[config.mk]
export PLATFORM = asap7
export DESIGN_NAME = pmod8led2_drv
export DESIGN_NICKNAME = d
export VERILOG_FILES = /design/src/rtl/pmod8led2_drv.sv
export SDC_FILE = /design/constraint.sdc
export NUM_CORES = 1
export LEC_CHECK = 0
export ABC_AREA = 1
export BUFFER_PORTS_ARGS = -buffer_cell BUFx2_ASAP7_75t_R
export CAP_MARGIN = 5
export CELL_PAD_IN_SITES_DETAIL_PLACEMENT = 1
export CELL_PAD_IN_SITES_GLOBAL_PLACEMENT = 1
export CORE_MARGIN = 2.5
export CORE_UTILIZATION = 40
export CORNER = BC
export CTS_BUF_LIST = BUFx4_ASAP7_75t_R
export DETAILED_ROUTE_END_ITERATION = 7
export GPL_ROUTABILITY_DRIVEN = 0
export PLACE_DENSITY = 0.79
export SLEW_MARGIN = 10
export SYNTH_ARGS = -nofsm -noshare
export SYNTH_HDL_FRONTEND = slang
export SYNTH_SLANG_ARGS = --single-unit
[constraint.sdc]
# times in ps, capacitances in fF
create_clock -name clk -period 258 [get_ports clk]
set_input_delay 25.8 -clock clk [delete_from_list [all_inputs] [get_ports clk]]
set_output_delay 25.8 -clock clk [all_outputs]
set_load 2 [all_outputs]
[src/rtl/pmod8led2_drv.sv]
// Driver for an 8-LED bi-color PMOD: per-LED red/green/yellow with global PWM
// brightness, per-LED blinking and frame-synchronous (double-buffered) updates.
module pmod8led2_drv #(
  parameter int PRESCALE     = 47,
  parameter int BLINK_FRAMES = 8000
) (
  input  logic        clk,
  input  logic        rst_n,
  input  logic [15:0] led_data,
  input  logic [7:0]  blink_mask,
  input  logic [3:0]  bright,
  input  logic        load,
  output logic        upd_pend,
  output logic [0:7]  pmodledg,
  output logic [0:7]  pmodledr
);

  localparam logic [15:0] PS_MAX = 16'(PRESCALE - 1);
  localparam logic [15:0] BF_MAX = 16'(BLINK_FRAMES - 1);

  logic [15:0] pcnt_reg;
  logic [3:0]  phase_reg;
  logic [15:0] fcnt_reg;
  logic        ysel_reg;
  logic        blink_on_reg;

  logic [15:0] sh_data_reg;
  logic [7:0]  sh_mask_reg;
  logic [3:0]  sh_bright_reg;
  logic [15:0] act_data_reg;
  logic [7:0]  act_mask_reg;
  logic [3:0]  act_bright_reg;
  logic        upd_pend_reg;

  logic [0:7]  red_next;
  logic [0:7]  grn_next;

  logic tick;
  logic frame_end;
  logic pwm_on;

  assign tick      = (pcnt_reg == PS_MAX);
  assign frame_end = tick && (phase_reg == 4'hF);
  assign pwm_on    = (act_bright_reg == 4'hF) || (phase_reg < act_bright_reg);
  assign upd_pend  = upd_pend_reg;

  // Timebase: prescaler -> PWM phase -> frame -> blink half-period.
  always_ff @(posedge clk or negedge rst_n) begin
    if (!rst_n) begin
      pcnt_reg     <= '0;
      phase_reg    <= '0;
      fcnt_reg     <= '0;
      ysel_reg     <= 1'b0;
      blink_on_reg <= 1'b1;
    end else begin
      if (tick) begin
        pcnt_reg  <= '0;
        phase_reg <= phase_reg + 4'd1;
      end else begin
        pcnt_reg <= pcnt_reg + 16'd1;
      end
      if (frame_end) begin
        ysel_reg <= ~ysel_reg;
        if (fcnt_reg == BF_MAX) begin
          fcnt_reg     <= '0;
          blink_on_reg <= ~blink_on_reg;
        end else begin
          fcnt_reg <= fcnt_reg + 16'd1;
        end
      end
    end
  end

  // Active set only ever changes on frame_end, so a frame's duty is never cut short.
  always_ff @(posedge clk or negedge rst_n) begin
    if (!rst_n) begin
      sh_data_reg    <= '0;
      sh_mask_reg    <= '0;
      sh_bright_reg  <= '0;
      act_data_reg   <= '0;
      act_mask_reg   <= '0;
      act_bright_reg <= '0;
      upd_pend_reg   <= 1'b0;
    end else begin
      if (load) begin
        sh_data_reg   <= led_data;
        sh_mask_reg   <= blink_mask;
        sh_bright_reg <= bright;
      end
      if (load && frame_end) begin
        act_data_reg   <= led_data;
        act_mask_reg   <= blink_mask;
        act_bright_reg <= bright;
        upd_pend_reg   <= 1'b0;
      end else if (load) begin
        upd_pend_reg <= 1'b1;
      end else if (frame_end && upd_pend_reg) begin
        act_data_reg   <= sh_data_reg;
        act_mask_reg   <= sh_mask_reg;
        act_bright_reg <= sh_bright_reg;
        upd_pend_reg   <= 1'b0;
      end
    end
  end

  // Yellow alternates red/green frames, so both cathodes are never driven together.
  for (genvar gi = 0; gi < 8; gi++) begin : g_led
    logic [1:0] code;
    logic       vis;
    assign code          = act_data_reg[2*gi+1 -: 2];
    assign vis           = pwm_on && (blink_on_reg || !act_mask_reg[gi]);
    assign red_next[gi]  = vis && ((code == 2'b01) || ((code == 2'b11) && !ysel_reg));
    assign grn_next[gi]  = vis && ((code == 2'b10) || ((code == 2'b11) && ysel_reg));
  end

  always_ff @(posedge clk or negedge rst_n) begin
    if (!rst_n) begin
      pmodledr <= '0;
      pmodledg <= '0;
    end else begin
      pmodledr <= red_next;
      pmodledg <= grn_next;
    end
  end

endmodule

==> flow_summary.json, run 1 <==
{
  "core_area_um2": 209,
  "timing.final.crit_period_ps": 237,
  "die_height_um": 19.6,
  "gr-total-overflow": 0,
  "cts-htree-levels": 3,
  "multi_input_comb_area_um2": 38.3,
  "cts_made_buffers": 9,
  "first_global_vias": 5377,
  "setup_viol": 0,
  "die_outline_width_um": 19.6,
  "fraction_of_final_layout_cells_sized_beyond_drive_strength_1_pct": 28.4,
  "cts-root-buf": "BUFx4",
  "worst_r2r_path_depth": 10,
  "timing_worst_slew_pin_value_ps": 95.5,
  "mappedNetlistArea_um2": 85.8,
  "route.final.wire_length_mm": 1.62,
  "syn-mean-instance-area_um2": 0.153,
  "count_of_cells_along_the_worst_hold_path": 3,
  "postSynthRegisterBits": 111,
  "critical_path_required_ps": 307,
  "clkTransAtPathRegs_ps": 25,
  "initial_core_utilization_pct": 41.1,
  "slew_violations": 0,
  "seq_area_frac_synth_pct": 49.1,
  "timing.hold.worst.start": "led_data[8]",
  "critical_path.startpoint_type": "flop",
  "ys.warnings.count": 1,
  "drc_markers": 0,
  "fin_nets": 810,
  "clock-skew-final_ps": 4.62,
  "rsz_0062_raised_after_global_routing": "no",
  "yosys.cell_types.count": 35,
  "max-cap-violations": 0,
  "vias": 5294,
  "data_arrival_time_at_the_worst_slack_endpoint_ps": 285,
  "hold_class": "input port to flop",
  "track_usage_pct": 5.24,
  "power.density_cell_area_nw_per_um2": 9090,
  "worst_skew_pair.late_latency_ps": 52,
  "timing.final.crit_share_pct": 91.7,
  "final_hold_viol_count": 0,
  "worst-r2r-setup-slack_ps": 21,
  "antenna_cell_count": 0,
  "worstReg2RegEnd": "act_bright_reg[2]",
  "cts_setup_buffers": 0,
  "row_count": 53,
  "timing.critical_path.to_type": "flop",
  "drt_first_iter_violations": 142,
  "synthCells": 562,
  "cts_tree": "done",
  "max-vdd-ir-drop_mv": 3.09,
  "fmaxAchievable_mhz": 4230,
  "area.sequential_um2": 42.1,
  "max-slew-margin-rel_pct": 70.2,
  "wire_per_inst_um": 1.82,
  "design.die.area_um2": 386,
  "p_total_uw": 934,
  "avgViaCountPerCell": 5.95,
  "buffer_ports.inserted": 47,
  "critical_path.reg2reg.startpoint": "pcnt_reg[4]",
  "clk_path_buf_depth": 2,
  "tns_ps": 0,
  "outcome": "finished, final reports clean",
  "numClockSinks": 111,
  "grt_start_max_net_pins": 38,
  "grt_first_pass_wirelength_mm": 2.69,
  "firstDrtPassIters": 3,
  "place_hpwl_mm": 1.21,
  "synthToLayoutAreaGrowth_pct": 19.8,
  "cp_max_fo": 22,
  "ports_placed_on_the_boundary": 48,
  "fillCellCount": 1365,
  "power.leakage_nw": 52.6,
  "critical_path_class": "flop to flop",
  "min_delay_worst_endpoint": "sh_data_reg[8]",
  "drtAntennaViolNets": 0
}
-- Yosys cell counts (all sizes together) --
master / n / area [µm²]
OR2: 1 / 0.117
AND2: 18 / 1.63
OA21: 2 / 0.204
XNOR2: 2 / 0.321
DFFASRHQN: 111 / 42.1
AO21: 69 / 6.04
AOI211: 1 / 0.175
NOR3: 8 / 1.28
XOR2: 15 / 2.41
AOI22: 1 / 0.146
TIEHI: 1 / 0.0437
OR3: 1 / 0.0875
NOR2: 85 / 7.67
AND4: 5 / 0.510
BUF: 19 / 1.88
AOI21: 18 / 2.10
AO221: 1 / 0.146
OAI21: 19 / 2.22
AND3: 13 / 1.25
OR4: 4 / 0.408
INV: 77 / 3.50
NAND2: 78 / 9.27
MAJ: 2 / 0.262
NAND3: 11 / 2.03
-- worst max-delay path: stages, from the launching register on --
cell,delay (ps)
DFFASRHQNx1,63
INVx4,13
NOR2x2,12
NAND3x2,13
NOR2x2,14
NAND2x2,21
NOR2x2,17
NAND2x2,17
INVx6,23
NAND2x2,19
NAND2x2,7
-- metrics by stage --
stage,util [%],worst slack [ps],std cells,cell area [µm²],hold WS [ps]
after floorplan,-,46.0,672,90.6,0.00830
after global placement,46.2,34.2,817,96.3,32.8
after detailed placement,46.2,27.6,817,96.3,32.7
after CTS,49.2,23.7,888,103,0.364
after global routing,49.3,10.2,890,103,0.181
final,49.3,21.5,890,103,3.11
-- routing by layer --
metal  GRT usage (%)  vias to the layer above  routed length [µm]
M5             0.909                        0                  27
M2              11.0                     3004                 605
M1                 -                     2081                   -
M6                 0                        0                   0
M4              1.30                       30                  83
M3              11.9                      179                 906
M7                 0                        -                   0
-- repair_timing --
action | CTS | global route
hold buffers | 55 | 2
endpoints found under the setup margin | 0 | 0
endpoints found under the hold margin | 48 | 2
resized for setup | 0 | 0
-- where the power goes --
| group | switching (mW) | internal (mW) | total [mW] |
|---|---|---|---|
| clock network | 0.252 | 0.113 | 0.365 |
| registers | 0.00698 | 0.460 | 0.467 |
| logic | 0.0629 | 0.0390 | 0.102 |
| total | 0.322 | 0.612 | 0.934 |
-- kinds of logic (layout without fill, tap and decap cells) --
kind of cell               count (synthesis)  after routing  synth area share [%]
xor gates and xnor gates                  17             17                  3.18
buffers and inverters                     96            208                  6.27
AOI/OAI and AO/OA                        111            111                  12.9
DFF                                      111            111                  49.1
and+or+nand+nor                          224            224                  28.3
adders and majority gates                  2              2                 0.306
other                                      1            111                0.0510
-- how the worst max path moves through the flow --
stage | start | depth (start not counted) | end
after floorplan | pcnt_reg[4] | 10 | act_data_reg[14]
after global placement | pcnt_reg[4] | 10 | act_data_reg[7]
after detailed placement | pcnt_reg[4] | 10 | act_data_reg[1]
after CTS | pcnt_reg[4] | 10 | act_data_reg[7]
after global routing | pcnt_reg[4] | 10 | act_bright_reg[2]
final | pcnt_reg[4] | 10 | act_bright_reg[2]
-- cells in the final DEF, fill, tap and decap left out, drive strengths merged, types with 3 or more instances in the layout --
master     instances
AO21              69
NAND3             11
NAND2             78
AND3              13
AND4               5
DFFASRHQN        111
AND2              18
CKINVDC            3
OR4                4
NOR3               8
AOI21             18
OAI21             19
TIEHI            111
NOR2              85
INV               81
XOR2              15
BUF              124
-- cell type report --
cell class / instances / share of cell area, %
sequential: 111 / 40.9
tap: 106 / 3.01
multi-input combinational: 354 / 37.2
timing repair buffer: 115 / 8.43
clock buffer: 9 / 0.894
tie: 111 / 4.72
inverter: 77 / 3.41
clock inverter: 7 / 1.35
Note: power is estimated with default switching activity, not from simulation.
==> run 2: changes to the inputs <==
--- a/config.mk
+++ b/config.mk
@@ -13,10 +13,10 @@
 export CORE_MARGIN = 2.5
 export CORE_UTILIZATION = 40
 export CORNER = BC
-export CTS_BUF_LIST = BUFx4_ASAP7_75t_R
+export CTS_BUF_LIST = BUFx4_ASAP7_75t_R BUFx8_ASAP7_75t_R
 export DETAILED_ROUTE_END_ITERATION = 7
 export GPL_ROUTABILITY_DRIVEN = 0
-export PLACE_DENSITY = 0.79
+export PLACE_DENSITY = 0.82
 export SLEW_MARGIN = 10
 export SYNTH_ARGS = -nofsm -noshare
 export SYNTH_HDL_FRONTEND = slang
==> constraint.sdc (replaced) <==
# times in ps, capacitances in fF
create_clock -name clk -period 216 [get_ports clk]
set_input_delay 21.6 -clock clk [delete_from_list [all_inputs] [get_ports clk]]
set_output_delay 21.6 -clock clk [all_outputs]
set_load 10 [all_outputs]
==> run 2 against run 1 <==
  * Final cell count rose by 2.1%
  * Combinational power rose by 21%
  * Non-clock buffer count is 19 higher
  * Critical path depth unchanged
  * Clock power grew 25%
  * Routed wire length increased by 1.5%
  * Sequential power up 19%
  * Fmax increased by 12%
  * Sequential cell count did not move
==> flow_summary.json, run 2 (synthesis gave the netlist of run 1 again) <==
{
  "final_core_utilization_pct": 50.2,
  "comb_power_share_pct": 10.8,
  "fin_nets": 829,
  "clock-skew-final_ps": 4.75,
  "power.leakage_nw": 55.2,
  "clkTransAtPathRegs_ps": 28,
  "setup_viol": 0,
  "power.density_cell_area_nw_per_um2": 10900,
  "cts_tree": "done",
  "postPlaceCellArea_um2": 97.4,
  "timing.hold.worst.start": "led_data[13]",
  "core_area_um2": 209,
  "drtAntennaViolNets": 0,
  "outcome": "finished, final reports clean",
  "avgViaCountPerCell": 5.93,
  "place_hpwl_mm": 1.23,
  "fmaxAchievable_mhz": 4730,
  "max-slew-margin-rel_pct": 67.8,
  "internal-power_uw": 752,
  "hold_class": "input port to flop",
  "clock_power_share_pct": 40.1,
  "clk_path_buf_depth": 2,
  "timing_worst_slew_pin_value_ps": 103,
  "slew_violations": 0,
  "fraction_of_final_layout_cells_sized_beyond_drive_strength_1_pct": 30.1,
  "cp_max_fo": 22,
  "timing.final.crit_period_ps": 212,
  "numClockSinks": 111,
  "min_delay_worst_endpoint": "sh_data_reg[13]",
  "tns_ps": 0,
  "first_global_vias": 5480,
  "worst-r2r-setup-slack_ps": 4,
  "worst_r2r_path_depth": 10,
  "cts_made_buffers": 9,
  "timing.critical_path.to_type": "flop",
  "wire_per_inst_um": 1.81,
  "critical_path.reg2reg.startpoint": "pcnt_reg[4]",
  "grt_first_pass_wirelength_mm": 2.71,
  "initial_core_utilization_pct": 41.1,
  "vias": 5390,
  "dp_slack_ps": 5.17,
  "final_hold_viol_count": 0,
  "drc_markers": 0,
  "critical_path_class": "flop to flop",
  "design.die.area_um2": 386,
  "worst_skew_pair.late_latency_ps": 53,
  "die_height_um": 19.6,
  "layout.cells.most_common_list": "DFFASRHQNx1 (111), TIEHIx1 (111), BUFx2 (106)",
  "cts-root-buf": "BUFx4",
  "max-cap-violations": 0,
  "p_seq_share_pct": 49.1,
  "data_arrival_time_at_the_worst_slack_endpoint_ps": 261,
  "track_usage_pct": 5.33,
  "grt_start_max_net_pins": 57,
  "gr-total-overflow": 0,
  "timing.final.crit_share_pct": 98.0,
  "worstReg2RegEnd": "act_data_reg[5]",
  "power_switching_share_pct": 33.9,
  "route.final.wire_length_mm": 1.65,
  "layout_setup_ws_ps": 4.39,
  "ports_placed_on_the_boundary": 48,
  "critical_path.startpoint_type": "flop",
  "max-vdd-ir-drop_mv": 3.89,
  "buffer_ports.inserted": 47,
  "fillCellCount": 1380,
  "firstDrtPassIters": 3,
  "drt_first_iter_violations": 146,
  "cts-htree-levels": 3,
  "rsz_0062_raised_after_global_routing": "yes",
  "synthToLayoutAreaGrowth_pct": 22.1,
  "antenna_cell_count": 0,
  "finish.instance_area_um2": 105,
  "critical_path_required_ps": 266,
  "power.switching_uw": 386,
  "count_of_cells_along_the_worst_hold_path": 4,
  "row_count": 53,
  "die_outline_width_um": 19.6
}
[run 2: power by group through the flow]
stage	registers [mW]	clock network (mW)	logic, mW
floorplan	0.575	0	0.0638
global placement	0.575	0	0.0961
detailed placement	0.575	0	0.0974
CTS	0.558	0.461	0.121
global route	0.559	0.483	0.130
finish	0.558	0.456	0.123
[run 2: layer usage]
layer | routed length [µm] | vias to the layer above | global-route usage, % | part of all wire (%)
M4 | 84 | 40 | 1.31 | 5.1
M7 | 0 | - | 0 | 0
M6 | 0 | 0 | 0 | 0
M5 | 42 | 0 | 1.34 | 2.6
M1 | - | 2119 | - | -
M2 | 597 | 3042 | 10.7 | 36
M3 | 923 | 189 | 12.2 | 56
[run 2: how the worst max path moves through the flow]
stage / depth (start not counted) / to / slack, ps / start
after CTS: 9 / act_data_reg[5] / 2 / pcnt_reg[10]
final: 10 / act_data_reg[5] / 4 / pcnt_reg[4]
after global placement: 9 / act_data_reg[0] / 11 / pcnt_reg[10]
after floorplan: 10 / act_data_reg[14] / 4 / pcnt_reg[4]
after detailed placement: 9 / act_data_reg[4] / 5 / pcnt_reg[10]
after global routing: 10 / act_mask_reg[7] / -4 / pcnt_reg[4]
[run 2: critical path, cell delays in order, from the launching register on]
cell and delay (ps):
DFFASRHQNx1 54, INVx4 11, NOR2x2 12, NAND3x2 14, NOR2x2 13, NAND2x2 13
NOR2x2 13, NAND2x2 19, INVx8 21, NAND2x2 19, NAND2x2 7
[run 2: layout make-up]
class / count / area (µm²) / area share, %
Sequential cell: 111 / 42.1 / 40.2
Multi-Input combinational cell: 354 / 38.3 / 36.5
Timing Repair Buffer: 134 / 10.3 / 9.83
Tie cell: 111 / 4.86 / 4.63
Inverter: 77 / 3.53 / 3.37
Tap cell: 106 / 3.09 / 2.95
Clock inverter: 6 / 1.55 / 1.48
Clock buffer: 10 / 1.09 / 1.04
[run 2: through the flow]
step | hold WS, ps | power [mW] | cells
floorplan | -4.19 | 0.638 | 672
global placement | 25.8 | 0.671 | 829
detailed placement | 25.6 | 0.673 | 829
CTS | 2.36 | 1.14 | 904
global route | 1.24 | 1.17 | 909
finish | 3.86 | 1.14 | 909
[run 2: timing repair]
item,4_1_cts,5_1_grt
hold buffers,59,0
setup buffers,0,5
resized for setup,0,2
endpoints found under the setup margin,0,26
hold endpoints to repair,62,0
==> run 3: changes to the inputs <==
--- a/config.mk
+++ b/config.mk
@@ -17,6 +17,7 @@
 export DETAILED_ROUTE_END_ITERATION = 7
 export GPL_ROUTABILITY_DRIVEN = 0
 export PLACE_DENSITY = 0.82
+export REMOVE_ABC_BUFFERS = 1
 export SLEW_MARGIN = 10
 export SYNTH_ARGS = -nofsm -noshare
 export SYNTH_HDL_FRONTEND = slang
==> run 3 against run 2 <==
  * Largest cell class unchanged
  * Utilization grew 0.85 points
  * Global-route usage is essentially flat
  * Sequential share of layout area shrank 0.67 points
  * Worst setup slack gained 1.2 ps
  * Power shrank 1.8%
  * Final cell count grew 1.4%
  * Sequential cell count is the same
==> flow_summary.json, run 3 (synthesis gave the netlist of run 1 again) <==
{
  "worst_skew_pair.late_latency_ps": 54,
  "numClockSinks": 111,
  "cts-htree-levels": 3,
  "core_area_um2": 209,
  "grt_start_max_net_pins": 41,
  "layout_setup_ws_ps": 5.55,
  "outcome": "finished, final reports clean",
  "drtAntennaViolNets": 0,
  "timing.final.crit_period_ps": 210,
  "fraction_of_final_layout_cells_sized_beyond_drive_strength_1_pct": 31.4,
  "postPlaceCellArea_um2": 98.6,
  "critical_path.startpoint_type": "flop",
  "hold-worst-slack_ps": 1.76,
  "timing.critical_path.to_type": "flop",
  "die_height_um": 19.6,
  "cts_tree": "done",
  "die_outline_width_um": 19.6,
  "antenna_cell_count": 0,
  "m2Wirelength_um": 643,
  "max-slew-margin-rel_pct": 71.7,
  "drt_first_iter_violations": 80,
  "timing.final.crit_share_pct": 97.4,
  "power.density_cell_area_nw_per_um2": 10500,
  "tns_ps": 0,
  "power.leakage_nw": 57.2,
  "firstDrtPassIters": 4,
  "fillCellCount": 1378,
  "cts_made_buffers": 9,
  "buffer_ports.inserted": 47,
  "cts-root-buf": "BUFx4",
  "clk_path_buf_depth": 2,
  "setup_viol": 0,
  "cp_max_fo": 12,
  "clkTransAtPathRegs_ps": 31,
  "fmaxAchievable_mhz": 4750,
  "gr-total-overflow": 0,
  "layout.cells.most_common_list": "DFFASRHQNx1 (111), TIEHIx1 (111), BUFx2 (108)",
  "avgViaCountPerCell": 5.98,
  "track_usage_pct": 5.37,
  "ports_placed_on_the_boundary": 48,
  "synthToLayoutAreaGrowth_pct": 24.2,
  "dr_wl_m3_um": 931,
  "rsz_0062_raised_after_global_routing": "yes",
  "routed-wl-m4_um": 82,
  "place_hpwl_mm": 1.26,
  "finish.instance_area_um2": 107,
  "final_core_utilization_pct": 51.1,
  "critical_path_required_ps": 254,
  "timing_worst_slew_pin_value_ps": 90.6,
  "wire_per_inst_um": 1.85,
  "row_count": 53,
  "route.final.wire_length_mm": 1.70,
  "vias": 5514,
  "slew_violations": 0,
  "max-cap-violations": 0,
  "hold_class": "input port to flop",
  "fin_nets": 842,
  "drc_markers": 0,
  "grt_first_pass_wirelength_mm": 2.73,
  "final_hold_viol_count": 0,
  "data_arrival_time_at_the_worst_slack_endpoint_ps": 248,
  "initial_core_utilization_pct": 41.1,
  "design.die.area_um2": 386,
  "dp_slack_ps": 1.41,
  "max-vdd-ir-drop_mv": 3.58,
  "critical_path_class": "flop to flop",
  "clock-skew-final_ps": 5.90,
  "first_global_vias": 5472
}
==> run 3: cell types whose count changed in the layout (fill, tap and decap cells not counted), moves of 2 or more <==
cell          delta
BUFx6f           +6
BUFx3            +4
BUFx2            +2
CKINVDCx5p33     +2
CKINVDCx8        -2
==> run 3: worst paths after layout <==
kind	startpoint	to	slack, ps	depth (start not counted)
setup reg to reg	pcnt_reg[4]	act_data_reg[14]	6	10
max in group asynchronous	rst_n	act_mask_reg[6]	154	5
setup / recovery	pcnt_reg[4]	act_data_reg[14]	6	10
min in group asynchronous	rst_n	blink_on_reg	17	5
hold / removal	led_data[13]	sh_data_reg[13]	2	4
hold reg to reg	act_data_reg[12]	act_data_reg[12]	41	1
==> run 3: worst max-delay path, stage by stage, from the launching register on <==
cell         delay (ps)
DFFASRHQNx1          54
INVx4                11
NOR2x2               12
NAND3x2              13
NOR2x2               13
NAND2x2              13
NOR2x2               14
NAND2x2              18
BUFx6f               20
NOR2x1               12
AOI21x1              10
==> run 3: through the flow <==
stage          power (mW)  instances
6_report             1.12        922
2_1_floorplan       0.630        653
4_1_cts              1.12        917
3_3_place_gp        0.672        839
3_5_place_dp        0.674        839
5_1_grt              1.15        922
==> run 3: area by class of cell <==
type	count	area (µm²)	share of cell area, %
Inverter	77	3.51	3.30
Multi-Input combinational cell	354	38.3	35.9
Tie cell	111	4.86	4.56
Clock inverter	7	1.88	1.77
Timing Repair Buffer	147	11.9	11.2
Clock buffer	9	0.919	0.862
Sequential cell	111	42.1	39.5
Tap cell	106	3.09	2.90
==> run 3: report_power, final <==
| part | internal, mW | switching [mW] |
|---|---|---|
| combinational | 0.0488 | 0.0764 |
| sequential | 0.550 | 0.00845 |
| clock | 0.135 | 0.298 |
==> run 3: layer usage <==
metal | share of wire, % | GRT usage (%)
M2 | 38 | 11.1
M3 | 55 | 12.2
M4 | 4.8 | 1.17
M5 | 2.6 | 1.27
M6 | 0 | 0
M7 | 0 | 0
==> run 3: repair_timing <==
action | in CTS | in global routing
hold buffers | 61 | 0
resized for setup | 0 | 4
endpoints found under the setup margin | 5 | 20
pin swaps | 0 | 1
setup buffers | 1 | 5
hold endpoints to repair | 81 | 0
